### src/rtl/operand_bypass.sv
// Operand bypass: per-register in-flight writer scoreboard, EX/MEM/WB
// forward selection for the two decode sources, hazard stall generation
// and the registered ID/EX operand boundary.
//
// Handshake: decode offers an instruction with id_valid; it is taken
// (issue) in a cycle where id_valid=1, stall_req=0, stall=0 and flush=0.
// op_valid marks that op1/op2 hold the operands of an instruction
// issued on the previous accepted edge.
module operand_bypass #(
  parameter int NREG = 32,
  parameter int XLEN = 64,
  parameter int CNTW = 2,
  localparam int AW = $clog2(NREG)
) (
  input  logic            clk,
  input  logic            reset,
  input  logic            stall,
  input  logic            flush,
  input  logic            id_valid,
  input  logic [AW-1:0]   id_rs1,
  input  logic [AW-1:0]   id_rs2,
  input  logic [AW-1:0]   id_rd,
  input  logic            id_regwrite,
  input  logic [XLEN-1:0] rf_rdata1,
  input  logic [XLEN-1:0] rf_rdata2,
  input  logic            fwd_ex_valid,
  input  logic [AW-1:0]   fwd_ex_dst,
  input  logic [XLEN-1:0] fwd_ex_data,
  input  logic            fwd_mem_valid,
  input  logic [AW-1:0]   fwd_mem_dst,
  input  logic [XLEN-1:0] fwd_mem_data,
  input  logic            fwd_wb_valid,
  input  logic [AW-1:0]   fwd_wb_dst,
  input  logic [XLEN-1:0] fwd_wb_data,
  input  logic            commit_valid,
  input  logic [AW-1:0]   commit_dst,
  output logic            stall_req,
  output logic            op_valid,
  output logic [XLEN-1:0] op1,
  output logic [XLEN-1:0] op2,
  output logic [15:0]     hazard_cycles,
  output logic            dbg_wait
);

  typedef enum logic {RUN = 1'b0, WAIT = 1'b1} state_e;

  localparam logic [CNTW-1:0] CNT_MAX = {CNTW{1'b1}};

  state_e          state_q, state_d;
  logic [CNTW-1:0] cnt_q [NREG];
  logic [CNTW-1:0] cnt_d [NREG];
  logic [NREG-1:0] inc_vec, dec_vec;
  logic            op_valid_q, op_valid_d;
  logic [XLEN-1:0] op1_q, op1_d, op2_q, op2_d;
  logic [15:0]     hz_q, hz_d;
  logic [XLEN:0]   res1, res2;
  logic            rdy1, rdy2, rd_full, issue;

  // Returns {hit, data}: youngest forward entry wins, then the register file.
  function automatic logic [XLEN:0] resolve(
    input logic [AW-1:0]   s,
    input logic [XLEN-1:0] rf,
    input logic            exv,
    input logic [AW-1:0]   exd,
    input logic [XLEN-1:0] exx,
    input logic            mmv,
    input logic [AW-1:0]   mmd,
    input logic [XLEN-1:0] mmx,
    input logic            wbv,
    input logic [AW-1:0]   wbd,
    input logic [XLEN-1:0] wbx
  );
    logic [XLEN:0] r;
    if (s == '0)                  r = {1'b0, {XLEN{1'b0}}};
    else if (exv && exd == s)     r = {1'b1, exx};
    else if (mmv && mmd == s)     r = {1'b1, mmx};
    else if (wbv && wbd == s)     r = {1'b1, wbx};
    else                          r = {1'b0, rf};
    return r;
  endfunction

  // Source resolution, readiness and the combinational hazard stall.
  always_comb begin
    res1 = resolve(id_rs1, rf_rdata1, fwd_ex_valid, fwd_ex_dst, fwd_ex_data,
                   fwd_mem_valid, fwd_mem_dst, fwd_mem_data,
                   fwd_wb_valid, fwd_wb_dst, fwd_wb_data);
    res2 = resolve(id_rs2, rf_rdata2, fwd_ex_valid, fwd_ex_dst, fwd_ex_data,
                   fwd_mem_valid, fwd_mem_dst, fwd_mem_data,
                   fwd_wb_valid, fwd_wb_dst, fwd_wb_data);
    rdy1      = (id_rs1 == '0) || (cnt_q[id_rs1] == '0) || res1[XLEN];
    rdy2      = (id_rs2 == '0) || (cnt_q[id_rs2] == '0) || res2[XLEN];
    rd_full   = id_regwrite && (id_rd != '0) && (cnt_q[id_rd] == CNT_MAX);
    stall_req = id_valid && (!rdy1 || !rdy2 || rd_full);
    issue     = id_valid && !stall_req && !stall && !flush;
  end

  // Per-register increment (issue) and decrement (commit) requests.
  always_comb begin
    inc_vec = '0;
    dec_vec = '0;
    if (issue && id_regwrite && id_rd != '0) inc_vec[id_rd] = 1'b1;
    if (commit_valid && !stall && commit_dst != '0 && cnt_q[commit_dst] != '0)
      dec_vec[commit_dst] = 1'b1;
  end

  // Scoreboard next state; flush wipes every pending writer.
  always_comb begin
    for (int r = 0; r < NREG; r++) begin
      cnt_d[r] = cnt_q[r];
      if (flush)                          cnt_d[r] = '0;
      else if (inc_vec[r] && !dec_vec[r]) cnt_d[r] = cnt_q[r] + CNTW'(1);
      else if (dec_vec[r] && !inc_vec[r]) cnt_d[r] = cnt_q[r] - CNTW'(1);
    end
  end

  // FSM next state: mirrors stall_req on unstalled cycles.
  always_comb begin
    state_d = state_q;
    if (flush)       state_d = RUN;
    else if (!stall) state_d = stall_req ? WAIT : RUN;
  end

  // ID/EX operand register and hazard counter next state.
  always_comb begin
    op_valid_d = op_valid_q;
    op1_d      = op1_q;
    op2_d      = op2_q;
    if (flush) begin
      op_valid_d = 1'b0;
    end else if (!stall) begin
      op_valid_d = issue;
      if (issue) begin
        op1_d = res1[XLEN-1:0];
        op2_d = res2[XLEN-1:0];
      end
    end
    hz_d = (stall_req && hz_q != 16'hFFFF) ? hz_q + 16'd1 : hz_q;
  end

  // State registers, cleared asynchronously by reset.
  always_ff @(posedge clk or negedge reset) begin
    if (!reset) begin
      state_q    <= RUN;
      op_valid_q <= 1'b0;
      op1_q      <= '0;
      op2_q      <= '0;
      hz_q       <= '0;
      for (int r = 0; r < NREG; r++) cnt_q[r] <= '0;
    end else begin
      state_q    <= state_d;
      op_valid_q <= op_valid_d;
      op1_q      <= op1_d;
      op2_q      <= op2_d;
      hz_q       <= hz_d;
      for (int r = 0; r < NREG; r++) cnt_q[r] <= cnt_d[r];
    end
  end

  assign op_valid      = op_valid_q;
  assign op1           = op1_q;
  assign op2           = op2_q;
  assign hazard_cycles = hz_q;
  assign dbg_wait      = (state_q == WAIT);

endmodule

### config.mk
export PLATFORM = asap7
export DESIGN_NAME = operand_bypass
export DESIGN_NICKNAME = d
export VERILOG_FILES = /design/src/rtl/operand_bypass.sv
export SDC_FILE = /design/constraint.sdc
export NUM_CORES = 1
export LEC_CHECK = 0
export BUFFER_PORTS_ARGS = -buffer_cell BUFx2_ASAP7_75t_R
export CAP_MARGIN = 10
export CORE_ASPECT_RATIO = 2
export CORE_MARGIN = 1
export CORE_UTILIZATION = 50
export CORNER = BC
export CTS_CLUSTER_SIZE = 20
export DETAILED_ROUTE_END_ITERATION = 12
export PLACE_DENSITY_LB_ADDON = 0.12
export SLEW_MARGIN = 20
export SYNTH_ARGS = -nofsm -noshare
export SYNTH_HDL_FRONTEND = slang
export SYNTH_SLANG_ARGS = --single-unit
### constraint.sdc
# times in ps, capacitances in fF
create_clock -name clk -period 360 [get_ports clk]
set_input_delay 90 -clock clk [delete_from_list [all_inputs] [get_ports clk]]
set_output_delay 90 -clock clk [all_outputs]
set_load 1 [all_outputs]
# Word-level counts from Yosys, hierarchy flattened
# Cells that the tools add are included.
# classes
addsub	65
mux	127
eq_ne	9
n_lt_le_gt_ge	8
reduce_logical	199
bitwise_logic	6
# op_table
op	n
$mux W65	8
$mux W2	104
$reduce_bool A3 Y1	32
$logic_and A1 B1 Y1	84
$logic_not A1 Y1	69
$add A2 B1 Y2 const B	32
$mux W32	2
$sub A2 B1 Y2 const B	32
$bmux W2 S5	4
$eq A5 B5 Y1	6
$ge A6 B6 Y1 const B	4
$not A5 Y6	4
$add A16 B1 Y16 const B	1
$ne A16 B16 Y1 const B	1
$lt A5 B6 Y1 const B	2
$demux W1 S5	2
$ge A5 B1 Y1 const B	2
$logic_not A5 Y1	2
$reduce_bool A5 Y1	2
$mux W1	7
$logic_or A1 B1 Y1	6
$logic_not A2 Y1	2
$reduce_and A3 Y1	1
$eq A2 B2 Y1 const B	1
other kinds (3)	4
# word_totals
regBits	210
output_inout_bits	147
in_bits	365
word_cells	451

# Logic depth before layout (Yosys ltp)
# Gate-level depths: netlist of the first run.
# logic_depth
ltp_word	23
mapped_depth	13
mapped_depth_nobuf	9

# Least setup slack after synthesis of the first run
# OpenSTA, ideal clock, no wires.
# synth_timing
path_kind	input port to output port
startpoint	input port id_rs2[2]
endpoint	output port stall_req
required_ps	270.0
stages	9
setup_slack_ps	-4.2
arrival_ps	274.2
path_buffers	1
cell_sequence	BUFx3 > XOR2x2 > OR4x1 > OR3x1 > AND5x1 > OA211x2 > NOR2x1 > AO21x1 > INVx1
# synth_via
elab_chain_cells	11
word_cells_on_any_way	22
# synth_lines
element	line	rtl
from (decl)	21	input logic [AW-1:0] id_rs2,
$not A5 Y6 (implied by the code) or $eq A5 B5 Y1 (tied branches)	91, 77	
$bmux W2 S5 or $logic_and A1 B1 Y1 (tied branches)	91, 77	
$mux W2 (implied by the code) or $mux W65 (tied branches)	91, 77	
$mux W2 (implied by the code) or $mux W65 (tied branches)	91, 76	
$logic_not A2 Y1 or $mux W65 (tied branches)	91, 75	
$logic_or A1 B1 Y1 or $mux W65 (tied branches)	91, 74	
$logic_or A1 B1 Y1 (*)	91	rdy2 = (id_rs2 == '0) || (cnt_q[id_rs2] == '0) || res2[XLEN];
$logic_not A1 Y1 (*)	93	stall_req = id_valid && (!rdy1 || !rdy2 || rd_full);
$logic_or A1 B1 Y1 (*) (2 in series)	93	
$logic_and A1 B1 Y1 (*)	93	
to (decl)	37	output logic stall_req,
# Every way passes the cells marked *; elsewhere a longest branch is shown, timed or not. The select of a mux whose other input is x is not followed.

# Final worst setup path of the first run
# layout_timing
startpoint	input port id_rs1[0]
endpoint	output port stall_req
# layout_via
elab_chain_cells	11
word_cells_on_any_way	22
# layout_lines
element	line	rtl
from (decl)	20	input logic [AW-1:0] id_rs1,
$not A5 Y6 (implied by the code) or $eq A5 B5 Y1 (tied branches)	90, 77	
$bmux W2 S5 or $logic_and A1 B1 Y1 (tied branches)	90, 77	
$mux W2 (implied by the code) or $mux W65 (tied branches)	90, 77	
$mux W2 (implied by the code) or $mux W65 (tied branches)	90, 76	
$logic_not A2 Y1 or $mux W65 (tied branches)	90, 75	
$logic_or A1 B1 Y1 or $mux W65 (tied branches)	90, 74	
$logic_or A1 B1 Y1 (*)	90	rdy1 = (id_rs1 == '0) || (cnt_q[id_rs1] == '0) || res1[XLEN];
$logic_not A1 Y1 (*)	93	
$logic_or A1 B1 Y1 (*) (2 in series)	93	
$logic_and A1 B1 Y1 (*)	93	
# Marks and branches as above.

==> impl_metrics.csv, run 1 <==
group,metric,value,unit
outcome,status,"finished with violations",
outcome,violations,"negative setup slack",
pwr,p_sw_frac,0.3335,
critical_path,crit_fanout,11,
cells_and_area,area_delta_synth_final,22.98,%
route,drc,0,
critical_path,reg2reg_depth,9,
clock_network,clk_latency,66,ps
timing,drv_slew,0,
route,ant_nets,0,
route,drt-total-wl,9373,um
timing,post-route-period-util,1.069,
timing,hold_viol_final,0,
yosys,synth.area.top_cells,"DFFASRHQNx1 30%, AO21x1 13%, OA211x2 8.0%, AND2x2 6.0%, AND3x1 5.7%",
critical_path,critical_path_class,"input pin to output port",
floorplanning,dieWidth,18.21,um
yosys,yosys_most_used_dff,"DFFASRHQNx1",
pwr,ir_worst_vdd,5.761,mV
pwr,combPwrFrac,0.423,
pwr,total_power,0.003084,W
flow_run,maxCapViolCount,0,
yosys,synth_cell_types,44,
timing,rsz0062_at_grt,"yes",
yosys,avgSynthCellArea,0.1206,um2
global_routing,grt_usage,0.1725,
critical_path,crit_required,270,ps
route,drt-initial-drc-count,573,
yosys,synth_seq_cells,210,
placement,io_buffers,511,
route,vias,24707,
cells_and_area,finalNetCount,3260,
clock_network,cts_tree,"built",
timing,finalSetupViolCount,1,
floorplanning,core_area,518.8,um2
placement,hpwl,7293,um
pwr,internal_power,0.002056,W
timing,slew_headroom,0.3281,
yosys,synthesis.area,262.7,um2
clock_network,cts_max_level,1,
timing,hold_slack,29.75,ps
floorplanning,floorplan.die_area,626.6,um2
pwr,p_seq_frac,0.360,
pwr,switchingPower,0.001029,W
global_routing,grt_max_degree,65,
critical_path,start_kind,"input pin",
yosys,ys_top_cells_by_count,"402 x AO21x1, 210 x DFFASRHQNx1, 203 x INVx1",
floorplanning,io_pins,512,
timing,finalWorstSetupSlack,-24.90,ps
yosys,synth-xor-area-share,0.05994,
yosys,netlist_instances,2179,
cells_and_area,final.fill_count,2983,
route,dr.pass1.iters,5,
floorplanning,rows,119,
clock_network,clkTransAtPathRegs,14,ps
floorplanning,die_y,34.42,um
clock_network,ctsHoldBuffers,0,
cells_and_area,layout-drive-gt1-share,0.4810,
global_routing,grt_overflow,0,
pwr,p_leak,195.2,nW
cells_and_area,stdcell_area,323.1,um2
critical_path,cp.arrival,295,ps
timing,finClkSkew,8.331,ps
clock_network,clock_sinks,210,
yosys,synthSimpleGateAreaFrac,0.2332,
cells_and_area,diodes,0,
placement,globalplace.congestion,0.6483,
placement,placed_cell_area,315.2,um2
yosys,yosysSeqAreaShare,0.3030,
cells_and_area,postLayoutCoreUtil,0.6228,
hold_path,hold_class,"input pin to async pin",
clock_network,clk_path_buf_depth,3,
clock_network,cts_root_buffer,"BUFx8",
yosys,synth_top_area_share,0.3030,
route,wl_per_cell,2.991,um
timing,tightest_slew,215.0,ps
yosys,synth_warnings,1,
critical_path,crit_path_end_kind,"output port",
global_routing,grt_pass1_vias,22395,
clock_network,cts_buffers,14,
global_routing,grt_pass1_wl,13290,um
floorplanning,start_util,0.5064,
yosys,synth_comb_area_leader,"compound AO/OA/AOI/OAI gates",
yosys,yosys.area.top_type,"DFFASRHQNx1",
route,vias_per_cell,7.884,
yosys,yosys.area_share.adder,0,
timing,finalCriticalPeriod,384.9,ps
yosys,ys_async_sr_fraction,1.000,
timing,max_freq,2598,MHz
pwr,power_density,9546,nW/um2
pwr,power_frac_clock,0.217,
yosys,synth_most_common_cell,"AO21x1",
yosys,synth_compound_area_frac,0.3127,
==> flip-flops by register name, indices dropped and copies added, names as in the netlist <==
signal / cells
op1: 64
dbg_wait: 1
op_valid: 1
hazard_cycles: 16
cnt_q: 64
op2: 64
==> final cells by class <==
class	instances	area, um2	area share
Tap cell	238	6.940	0.02148
Tie cell	210	9.185	0.02843
Sequential cell	210	79.61	0.2464
Clock inverter	1	0.3499	0.001083
Clock buffer	16	4.447	0.01376
Inverter	206	9.083	0.02811
Timing Repair Buffer	678	54.00	0.1671
Multi-Input combinational cell	1575	159.5	0.4936
==> path summary, 6_finish.rpt <==
check                                 startpoint                 to  slack, ps
worst max-delay path                   id_rs1[0]          stall_req        -25
worst min-delay path                       reset            op1[50]         30
worst max register to register  hazard_cycles[2]  hazard_cycles[10]         28
worst min register to register  hazard_cycles[7]   hazard_cycles[7]         43
max in group asynchronous                  reset            op1[25]        232
min in group clk                hazard_cycles[7]   hazard_cycles[7]         43
==> layout by cell type, fill, tap and decap left out, drive strengths merged, types with 2 or more instances in the layout <==
| cell | n |
|---|---|
| BUF | 694 |
| DFFASRHQN | 210 |
| OR5 | 26 |
| AO221 | 2 |
| OAI21 | 39 |
| AOI211 | 9 |
| OR4 | 22 |
| AND2 | 181 |
| OR2 | 107 |
| AND4 | 8 |
| OA21 | 143 |
| AOI21 | 11 |
| OA211 | 180 |
| TIEHI | 210 |
| NAND3 | 12 |
| NOR3 | 2 |
| NOR2 | 18 |
| XOR2 | 8 |
| AO32 | 5 |
| AO21 | 402 |
| XNOR2 | 87 |
| INV | 206 |
| AO22 | 5 |
| OR3 | 54 |
| AOI22 | 2 |
| NAND2 | 65 |
| AND3 | 173 |
| AND5 | 3 |
| OA31 | 5 |
==> per-stage QoR <==
| step | cells | worst slack, ps | setup TNS [ps] |
|---|---|---|---|
| global placement | 3084 | -27.23 | -3361 |
| detailed placement | 3084 | -26.82 | -3482 |
| global route | 3134 | -28.05 | -28.05 |
| floorplan | 2388 | 0.1762 | 0 |
| CTS | 3127 | -22.57 | -22.57 |
| finish | 3134 | -24.90 | -24.90 |
==> kinds of logic after synthesis <==
| kind of cell | count (synthesis) |
|---|---|
| flip-flops | 210 |
| buffers and inverters | 393 |
| XOR/XNOR | 95 |
| AO/OA/AOI/OAI | 809 |
| AND/OR/NAND/NOR | 671 |
| other | 1 |
==> power groups by stage <==
stage               clock network, W  logic (W)  registers (W)
floorplan                          0   0.000766        0.00112
global route                0.000698    0.00136        0.00112
CTS                         0.000675    0.00130        0.00111
finish                      0.000671    0.00130        0.00111
detailed placement                 0    0.00129        0.00113
global placement                   0    0.00128        0.00112
==> critical path, cell delays in order <==
cell and delay (ps):
BUFx2 21, INVx2 22, BUFx3 21, OA21x2 16, AND4x1 14, NAND2x1 13
AND5x1 35, AOI22x1 14, AO21x2 25, INVx2 6, BUFx3 12
==> routing by layer <==
| metal | vias up | wire (um) | track usage | part of all wire |
|---|---|---|---|---|
| M1 | 8725 | - | - | - |
| M2 | 13209 | 2473 | 0.3218 | 0.26 |
| M3 | 2345 | 4798 | 0.3801 | 0.51 |
| M4 | 418 | 1384 | 0.05718 | 0.15 |
| M5 | 6 | 698 | 0.07769 | 0.074 |
| M6 | 4 | 0 | 0.0001016 | 0 |
| M7 | - | 18 | 0.002986 | 0.0019 |
==> what timing repair did <==
item                                    in CTS  in global routing
gates resized for setup                      4                  2
gates cloned                                 1                  0
setup buffers                               25                  7
endpoints found under the setup margin       1                  1
pin swaps                                    7                  1
(Power assumes the default switching activity.)
==> inputs of run 2 (changes only) <==
--- a/config.mk
+++ b/config.mk
@@ -7,9 +7,11 @@
 export LEC_CHECK = 0
 export BUFFER_PORTS_ARGS = -buffer_cell BUFx2_ASAP7_75t_R
 export CAP_MARGIN = 10
+export CELL_PAD_IN_SITES_DETAIL_PLACEMENT = 1
+export CELL_PAD_IN_SITES_GLOBAL_PLACEMENT = 2
 export CORE_ASPECT_RATIO = 2
 export CORE_MARGIN = 1
-export CORE_UTILIZATION = 50
+export CORE_UTILIZATION = 31
 export CORNER = BC
 export CTS_CLUSTER_SIZE = 20
 export DETAILED_ROUTE_END_ITERATION = 12
==> run 2 against run 1 <==
The run still ends with negative setup slack unresolved. Design area rose by 1.6%. Wire length rose by 11%. Utilization fell by 23 points. Non-clock buffer count rose by 30. Register-to-register slack improved by 8 ps. First-iteration DRC count fell by 8.4%. Via count rose by 0.97%. Hold slack got worse by 0.49 ps. Maximum frequency fell by 2.0%. Sequential cell count did not move.
==> impl_metrics.csv, run 2 (same netlist as run 1, synthesis figures left out) <==
group,metric,value,unit
outcome,status,"finished with violations",
outcome,violations,"negative setup slack",
cells_and_area,stdcell_area,328.2,um2
cells_and_area,final_common_cell,"BUFx2",
route,vias,24946,
cells_and_area,postLayoutCoreUtil,0.3898,
cells_and_area,diodes,0,
global_routing,grt_pass1_wl,14650,um
critical_path,crit_required,270,ps
route,wl_per_cell,3.231,um
global_routing,grt_overflow,0,
route,dr.pass1.iters,4,
placement,io_buffers,511,
floorplanning,die_y,43.17,um
floorplanning,start_util,0.3120,
global_routing,grt_usage,0.1237,
pwr,internal_power,0.002067,W
critical_path,crit_family,"compound AO/OA/AOI/OAI gates",
pwr,switchingPower,0.001038,W
critical_path,slowest_stage,"OR5x1",
pwr,p_leak,199.3,nW
timing,drv_slew,0,
route,drt-total-wl,10440,um
route,wl_m2,4262,um
floorplanning,floorplan.die_area,974.9,um2
timing,finalWorstSetupSlack,-32.70,ps
global_routing,grt_pass1_vias,22457,
pwr,p_sw_frac,0.3342,
clock_network,cts_max_level,1,
critical_path,crit_fanout,9,
placement,globalplace.congestion,0.6174,
timing,slew_headroom,0.3860,
clock_network,cts_tree,"built",
critical_path,crit_path_end_kind,"output port",
clock_network,clk_latency,67,ps
floorplanning,rows,152,
critical_path,cp.arrival,303,ps
critical_path,start_kind,"input pin",
flow_run,maxCapViolCount,0,
critical_path,path_buf_inv,4,
floorplanning,dieWidth,22.58,um
pwr,power_density,9458,nW/um2
timing,post-route-period-util,1.091,
clock_network,ctsHoldBuffers,0,
cells_and_area,layout_common_cells,"509 x BUFx2, 401 x AO21x1, 210 x DFFASRHQNx1, 210 x TIEHIx1, 202 x INVx1",
route,drt-initial-drc-count,525,
hold_path,hold_class,"input pin to async pin",
pwr,combPwrFrac,0.421,
placement,dp_slack,-30.81,ps
clock_network,cts_buffers,14,
critical_path,cp_slowest_stage_delay,30,ps
route,wl_m4,1194,um
critical_path,crit_chain,"BUFx2, BUFx6f, AND2x2, AO22x1, OR5x1, AO32x1, AND5x1, AOI22x1, AO21x2, INVx2, BUFx3",
global_routing,grt_max_degree,65,
cells_and_area,final_cells,3231,
clock_network,clkTransAtPathRegs,14,ps
timing,finClkSkew,7.998,ps
timing,rsz0062_at_grt,"yes",
cells_and_area,layout-drive-gt1-share,0.4886,
timing,tightest_slew,196.5,ps
critical_path,reg2reg_setup_slack,36,ps
placement,dp_cells,3190,
timing,finalCriticalPeriod,392.7,ps
cells_and_area,area_delta_synth_final,24.94,%
route,drc,0,
critical_path,critical_path_class,"input pin to output port",
floorplanning,core_area,842.1,um2
pwr,ir_worst_vdd,5.076,mV
timing,max_freq,2546,MHz
clock_network,clock_sinks,210,
placement,hpwl,7660,um
clock_network,clk_path_buf_depth,3,
placement,placed_cell_area,321.3,um2
timing,finalSetupViolCount,1,
cells_and_area,finalNetCount,3290,
route,ant_nets,0,
clock_network,cts_root_buffer,"BUFx8",
route,vias_per_cell,7.721,
pwr,total_power,0.003105,W
pwr,power_frac_clock,0.222,
pwr,p_seq_frac,0.357,
timing,hold_viol_final,0,
floorplanning,io_pins,512,
route,wl_m3,4689,um
## run 2: cell count changes in the layout (fill, tap and decap cells not counted), moves of 2 or more
cell | before | now
INVx3 | 0 | 3
NOR3x2 | 0 | 2
OR4x1 | 22 | 20
BUFx6f | 36 | 41
OR4x2 | 0 | 2
NOR3x1 | 2 | 0
INVx2 | 5 | 3
BUFx3 | 132 | 157
## run 2: what timing repair did
action / in CTS / in global routing
setup endpoints to repair: 1 / 1
gates resized for setup: 2 / 2
setup buffers: 12 / 11
pin swaps: 6 / 1
## run 2: routing by layer
metal | track usage | part of all wire
M2 | 0.3019 | 0.41
M3 | 0.2380 | 0.45
M4 | 0.04447 | 0.11
M5 | 0.02269 | 0.028
M6 | 0 | 0
M7 | 0 | 0
## run 2: per-stage QoR
stage	hold WS [ps]	TNS, ps
after CTS	25.08	-32.52
after global routing	23.79	-36.03
after detailed placement	42.32	-3089
after global placement	41.21	-2719
final	29.26	-32.70
after floorplan	39.07	0
## run 2: final timing paths
check | from | to | cells after the start
min in group clk | hazard_cycles[7] | hazard_cycles[7] | 1
max in group asynchronous | reset | op2[55] | 2
min | reset | op1[62] | 1
max reg2reg | hazard_cycles[2] | hazard_cycles[0] | 9
max | id_rs1[1] | stall_req | 11
min reg2reg | hazard_cycles[7] | hazard_cycles[7] | 1
## run 2: cell type report
class | count | area, um2
clock inverters | 2 | 0.1458
flip-flops and latches | 210 | 79.61
clock buffers | 16 | 4.549
repair buffers | 708 | 56.92
multi-input cells | 1575 | 159.9
fillers | 5594 | 513.9
well taps | 304 | 8.865
inverters | 206 | 9.083
tie cells | 210 | 9.185
## run 2: power by group through the flow
stage | Clock [W] | Combinational, W | Sequential, W
after global placement | 0 | 0.00131 | 0.00113
after CTS | 0.000705 | 0.00132 | 0.00111
after global routing | 0.000727 | 0.00138 | 0.00112
after detailed placement | 0 | 0.00131 | 0.00113
final | 0.000689 | 0.00131 | 0.00111
after floorplan | 0 | 0.000766 | 0.00112
==> inputs of run 3 (changes only) <==
--- a/config.mk
+++ b/config.mk
@@ -15,7 +15,7 @@
 export CORNER = BC
 export CTS_CLUSTER_SIZE = 20
 export DETAILED_ROUTE_END_ITERATION = 12
-export PLACE_DENSITY_LB_ADDON = 0.12
+export PLACE_DENSITY_LB_ADDON = 0.05
 export SLEW_MARGIN = 20
 export SYNTH_ARGS = -nofsm -noshare
 export SYNTH_HDL_FRONTEND = slang
==> constraint.sdc (replaced) <==
# times in ps, capacitances in fF
create_clock -name clk -period 360 [get_ports clk]
set_input_delay 0 -clock clk [delete_from_list [all_inputs] [get_ports clk]]
set_output_delay 0 -clock clk [all_outputs]
set_load 1 [all_outputs]
==> run 3 against run 2 <==
The flow now finishes without violations. Clock-buffer cell count grew 1. Global-route usage increased by 0.46 points. First-iteration DRC count fell by 10%. Largest power group unchanged.
==> impl_metrics.csv, run 3 (same netlist as run 1, synthesis figures left out) <==
group,metric,value,unit
timing,drv_slew,0,
placement,globalplace.congestion,0.6009,
placement,io_buffers,511,
floorplanning,die_y,43.17,um
cells_and_area,layout-drive-gt1-share,0.5292,
critical_path,start_kind,"register",
route,drc,0,
timing,tightest_slew,202.2,ps
route,vias_per_cell,7.515,
timing,finClkSkew,7.815,ps
critical_path,crit_fanout,12,
critical_path,reg2reg_to,"op1[45]",
critical_path,timing.rr.start,"cnt_q[24]",
pwr,power_density,9300,nW/um2
timing,slew_headroom,0.3680,
route,wl_per_cell,3.084,um
hold_path,min-delay-start,"fwd_ex_data[7]",
critical_path,critical_path_class,"register to register",
hold_path,hold_class,"input pin to register",
cells_and_area,diodes,0,
timing,finalSetupViolCount,0,
flow_run,maxCapViolCount,0,
route,dr.pass1.iters,4,
global_routing,grt_pass1_wl,15300,um
cells_and_area,postLayoutCoreUtil,0.4084,
route,vias,26257,
clock_network,cts_buffers,14,
floorplanning,rows,152,
critical_path,crit_path_end_kind,"register",
clock_network,cts_resized,0,
hold_path,hold_depth,6,
clock_network,clk_path_buf_depth,3,
cells_and_area,layout_common_cells,"909 x BUFx2, 402 x AO21x1, 210 x DFFASRHQNx1, 210 x TIEHIx1, 203 x INVx1",
clock_network,clkTransAtPathRegs,13,ps
timing,post-route-period-util,0.9528,
clock_network,cts_setup_buffers,0,
clock_network,cts_max_level,1,
global_routing,grt_overflow,0,
cells_and_area,final_common_cell,"BUFx2",
route,drt-total-wl,10780,um
floorplanning,start_util,0.3120,
clock_network,clk_latency,67,ps
pwr,p_leak,201.6,nW
timing,rsz0062_at_grt,"no",
placement,hpwl,7388,um
timing,tns,0,ps
cells_and_area,area_delta_synth_final,30.91,%
timing,hold_viol_final,0,
floorplanning,io_pins,512,
floorplanning,floorplan.die_area,974.9,um2
clock_network,clock_sinks,210,
pwr,total_power,0.003199,W
critical_path,crit_required,411,ps
timing,max_freq,2915,MHz
hold_path,hold-path-endpoint,"op2[7]",
route,drt-initial-drc-count,470,
pwr,ir_worst_vdd,3.595,mV
cells_and_area,finalNetCount,3553,
clock_network,cts_tree,"built",
floorplanning,dieWidth,22.58,um
route,ant_nets,0,
floorplanning,core_area,842.1,um2
critical_path,reg2reg_setup_slack,17,ps
outcome,status,"finished clean",
global_routing,grt_max_degree,65,
clock_network,cts_root_buffer,"BUFx8",
global_routing,grt_pass1_vias,23927,
timing,finalCriticalPeriod,343.0,ps
global_routing,grt_usage,0.1284,
clock_network,ctsHoldBuffers,398,
critical_path,reg2reg_depth,12,
critical_path,cp.arrival,394,ps
## run 3: changes by cell type in the layout (fill, tap and decap cells not counted), moves of 3 or more
cell and delta:
BUFx6f -22, BUFx2 +400, BUFx3 -114, INVx3 -3
## run 3: layout make-up
type                       count  area (um2)
clock inverter                 1      0.1021
tap                          304       8.865
fill                        5916       498.2
multi-input combinational   1575       159.7
clock buffer                  17       4.622
tie                          210       9.185
timing repair buffer         971       72.83
sequential                   210       79.61
inverter                     206       9.054
## run 3: routing by layer
layer | share of wire | wire length (um) | vias up | track usage
M2 | 0.41 | 4365 | 15056 | 0.3157
M1 | - | - | 9314 | -
M7 | 0 | 0 | - | 0
M4 | 0.098 | 1057 | 255 | 0.03074
M3 | 0.47 | 5019 | 1630 | 0.2558
M6 | 0 | 0 | 0 | 0
M5 | 0.031 | 333 | 2 | 0.02427
## run 3: how the worst max path moves through the flow
stage | start | endpoint | slack (ps)
global placement | hazard_cycles[2] | hazard_cycles[8] | 29
global route | cnt_q[24] | op1[46] | 8
finish | cnt_q[24] | op1[45] | 17
CTS | cnt_q[24] | op1[45] | 23
detailed placement | hazard_cycles[2] | hazard_cycles[8] | 28
floorplan | hazard_cycles[2] | hazard_cycles[10] | 56
## run 3: metrics by stage
stage          cell area, um2  worst slack (ps)  hold WS (ps)  cells
2_1_floorplan           271.9             56.03        -16.90   2388
3_3_place_gp            310.2             28.84         9.027   3078
3_5_place_dp            310.2             27.85         8.776   3078
4_1_cts                 343.9             22.58       0.05547   3494
5_1_grt                 343.9             7.769        0.4883   3494
6_report                343.9             17.00         3.295   3494
## run 3: worst max-delay path, stage by stage (launching register included)
cell,delay [ps]
DFFASRHQNx1,63
NAND3x1,9
OA211x2,27
OR4x1,26
OA211x2,26
OR3x1,24
AOI22x1,21
AND3x2,32
BUFx6f,20
BUFx3,23
OA211x2,21
BUFx2,13
AO21x1,10
## run 3: where the power goes
part,internal [W],switching (W)
sequential,0.00103,0.0000758
clock,0.000359,0.000340
combinational,0.000731,0.000660
total,0.00212,0.00108
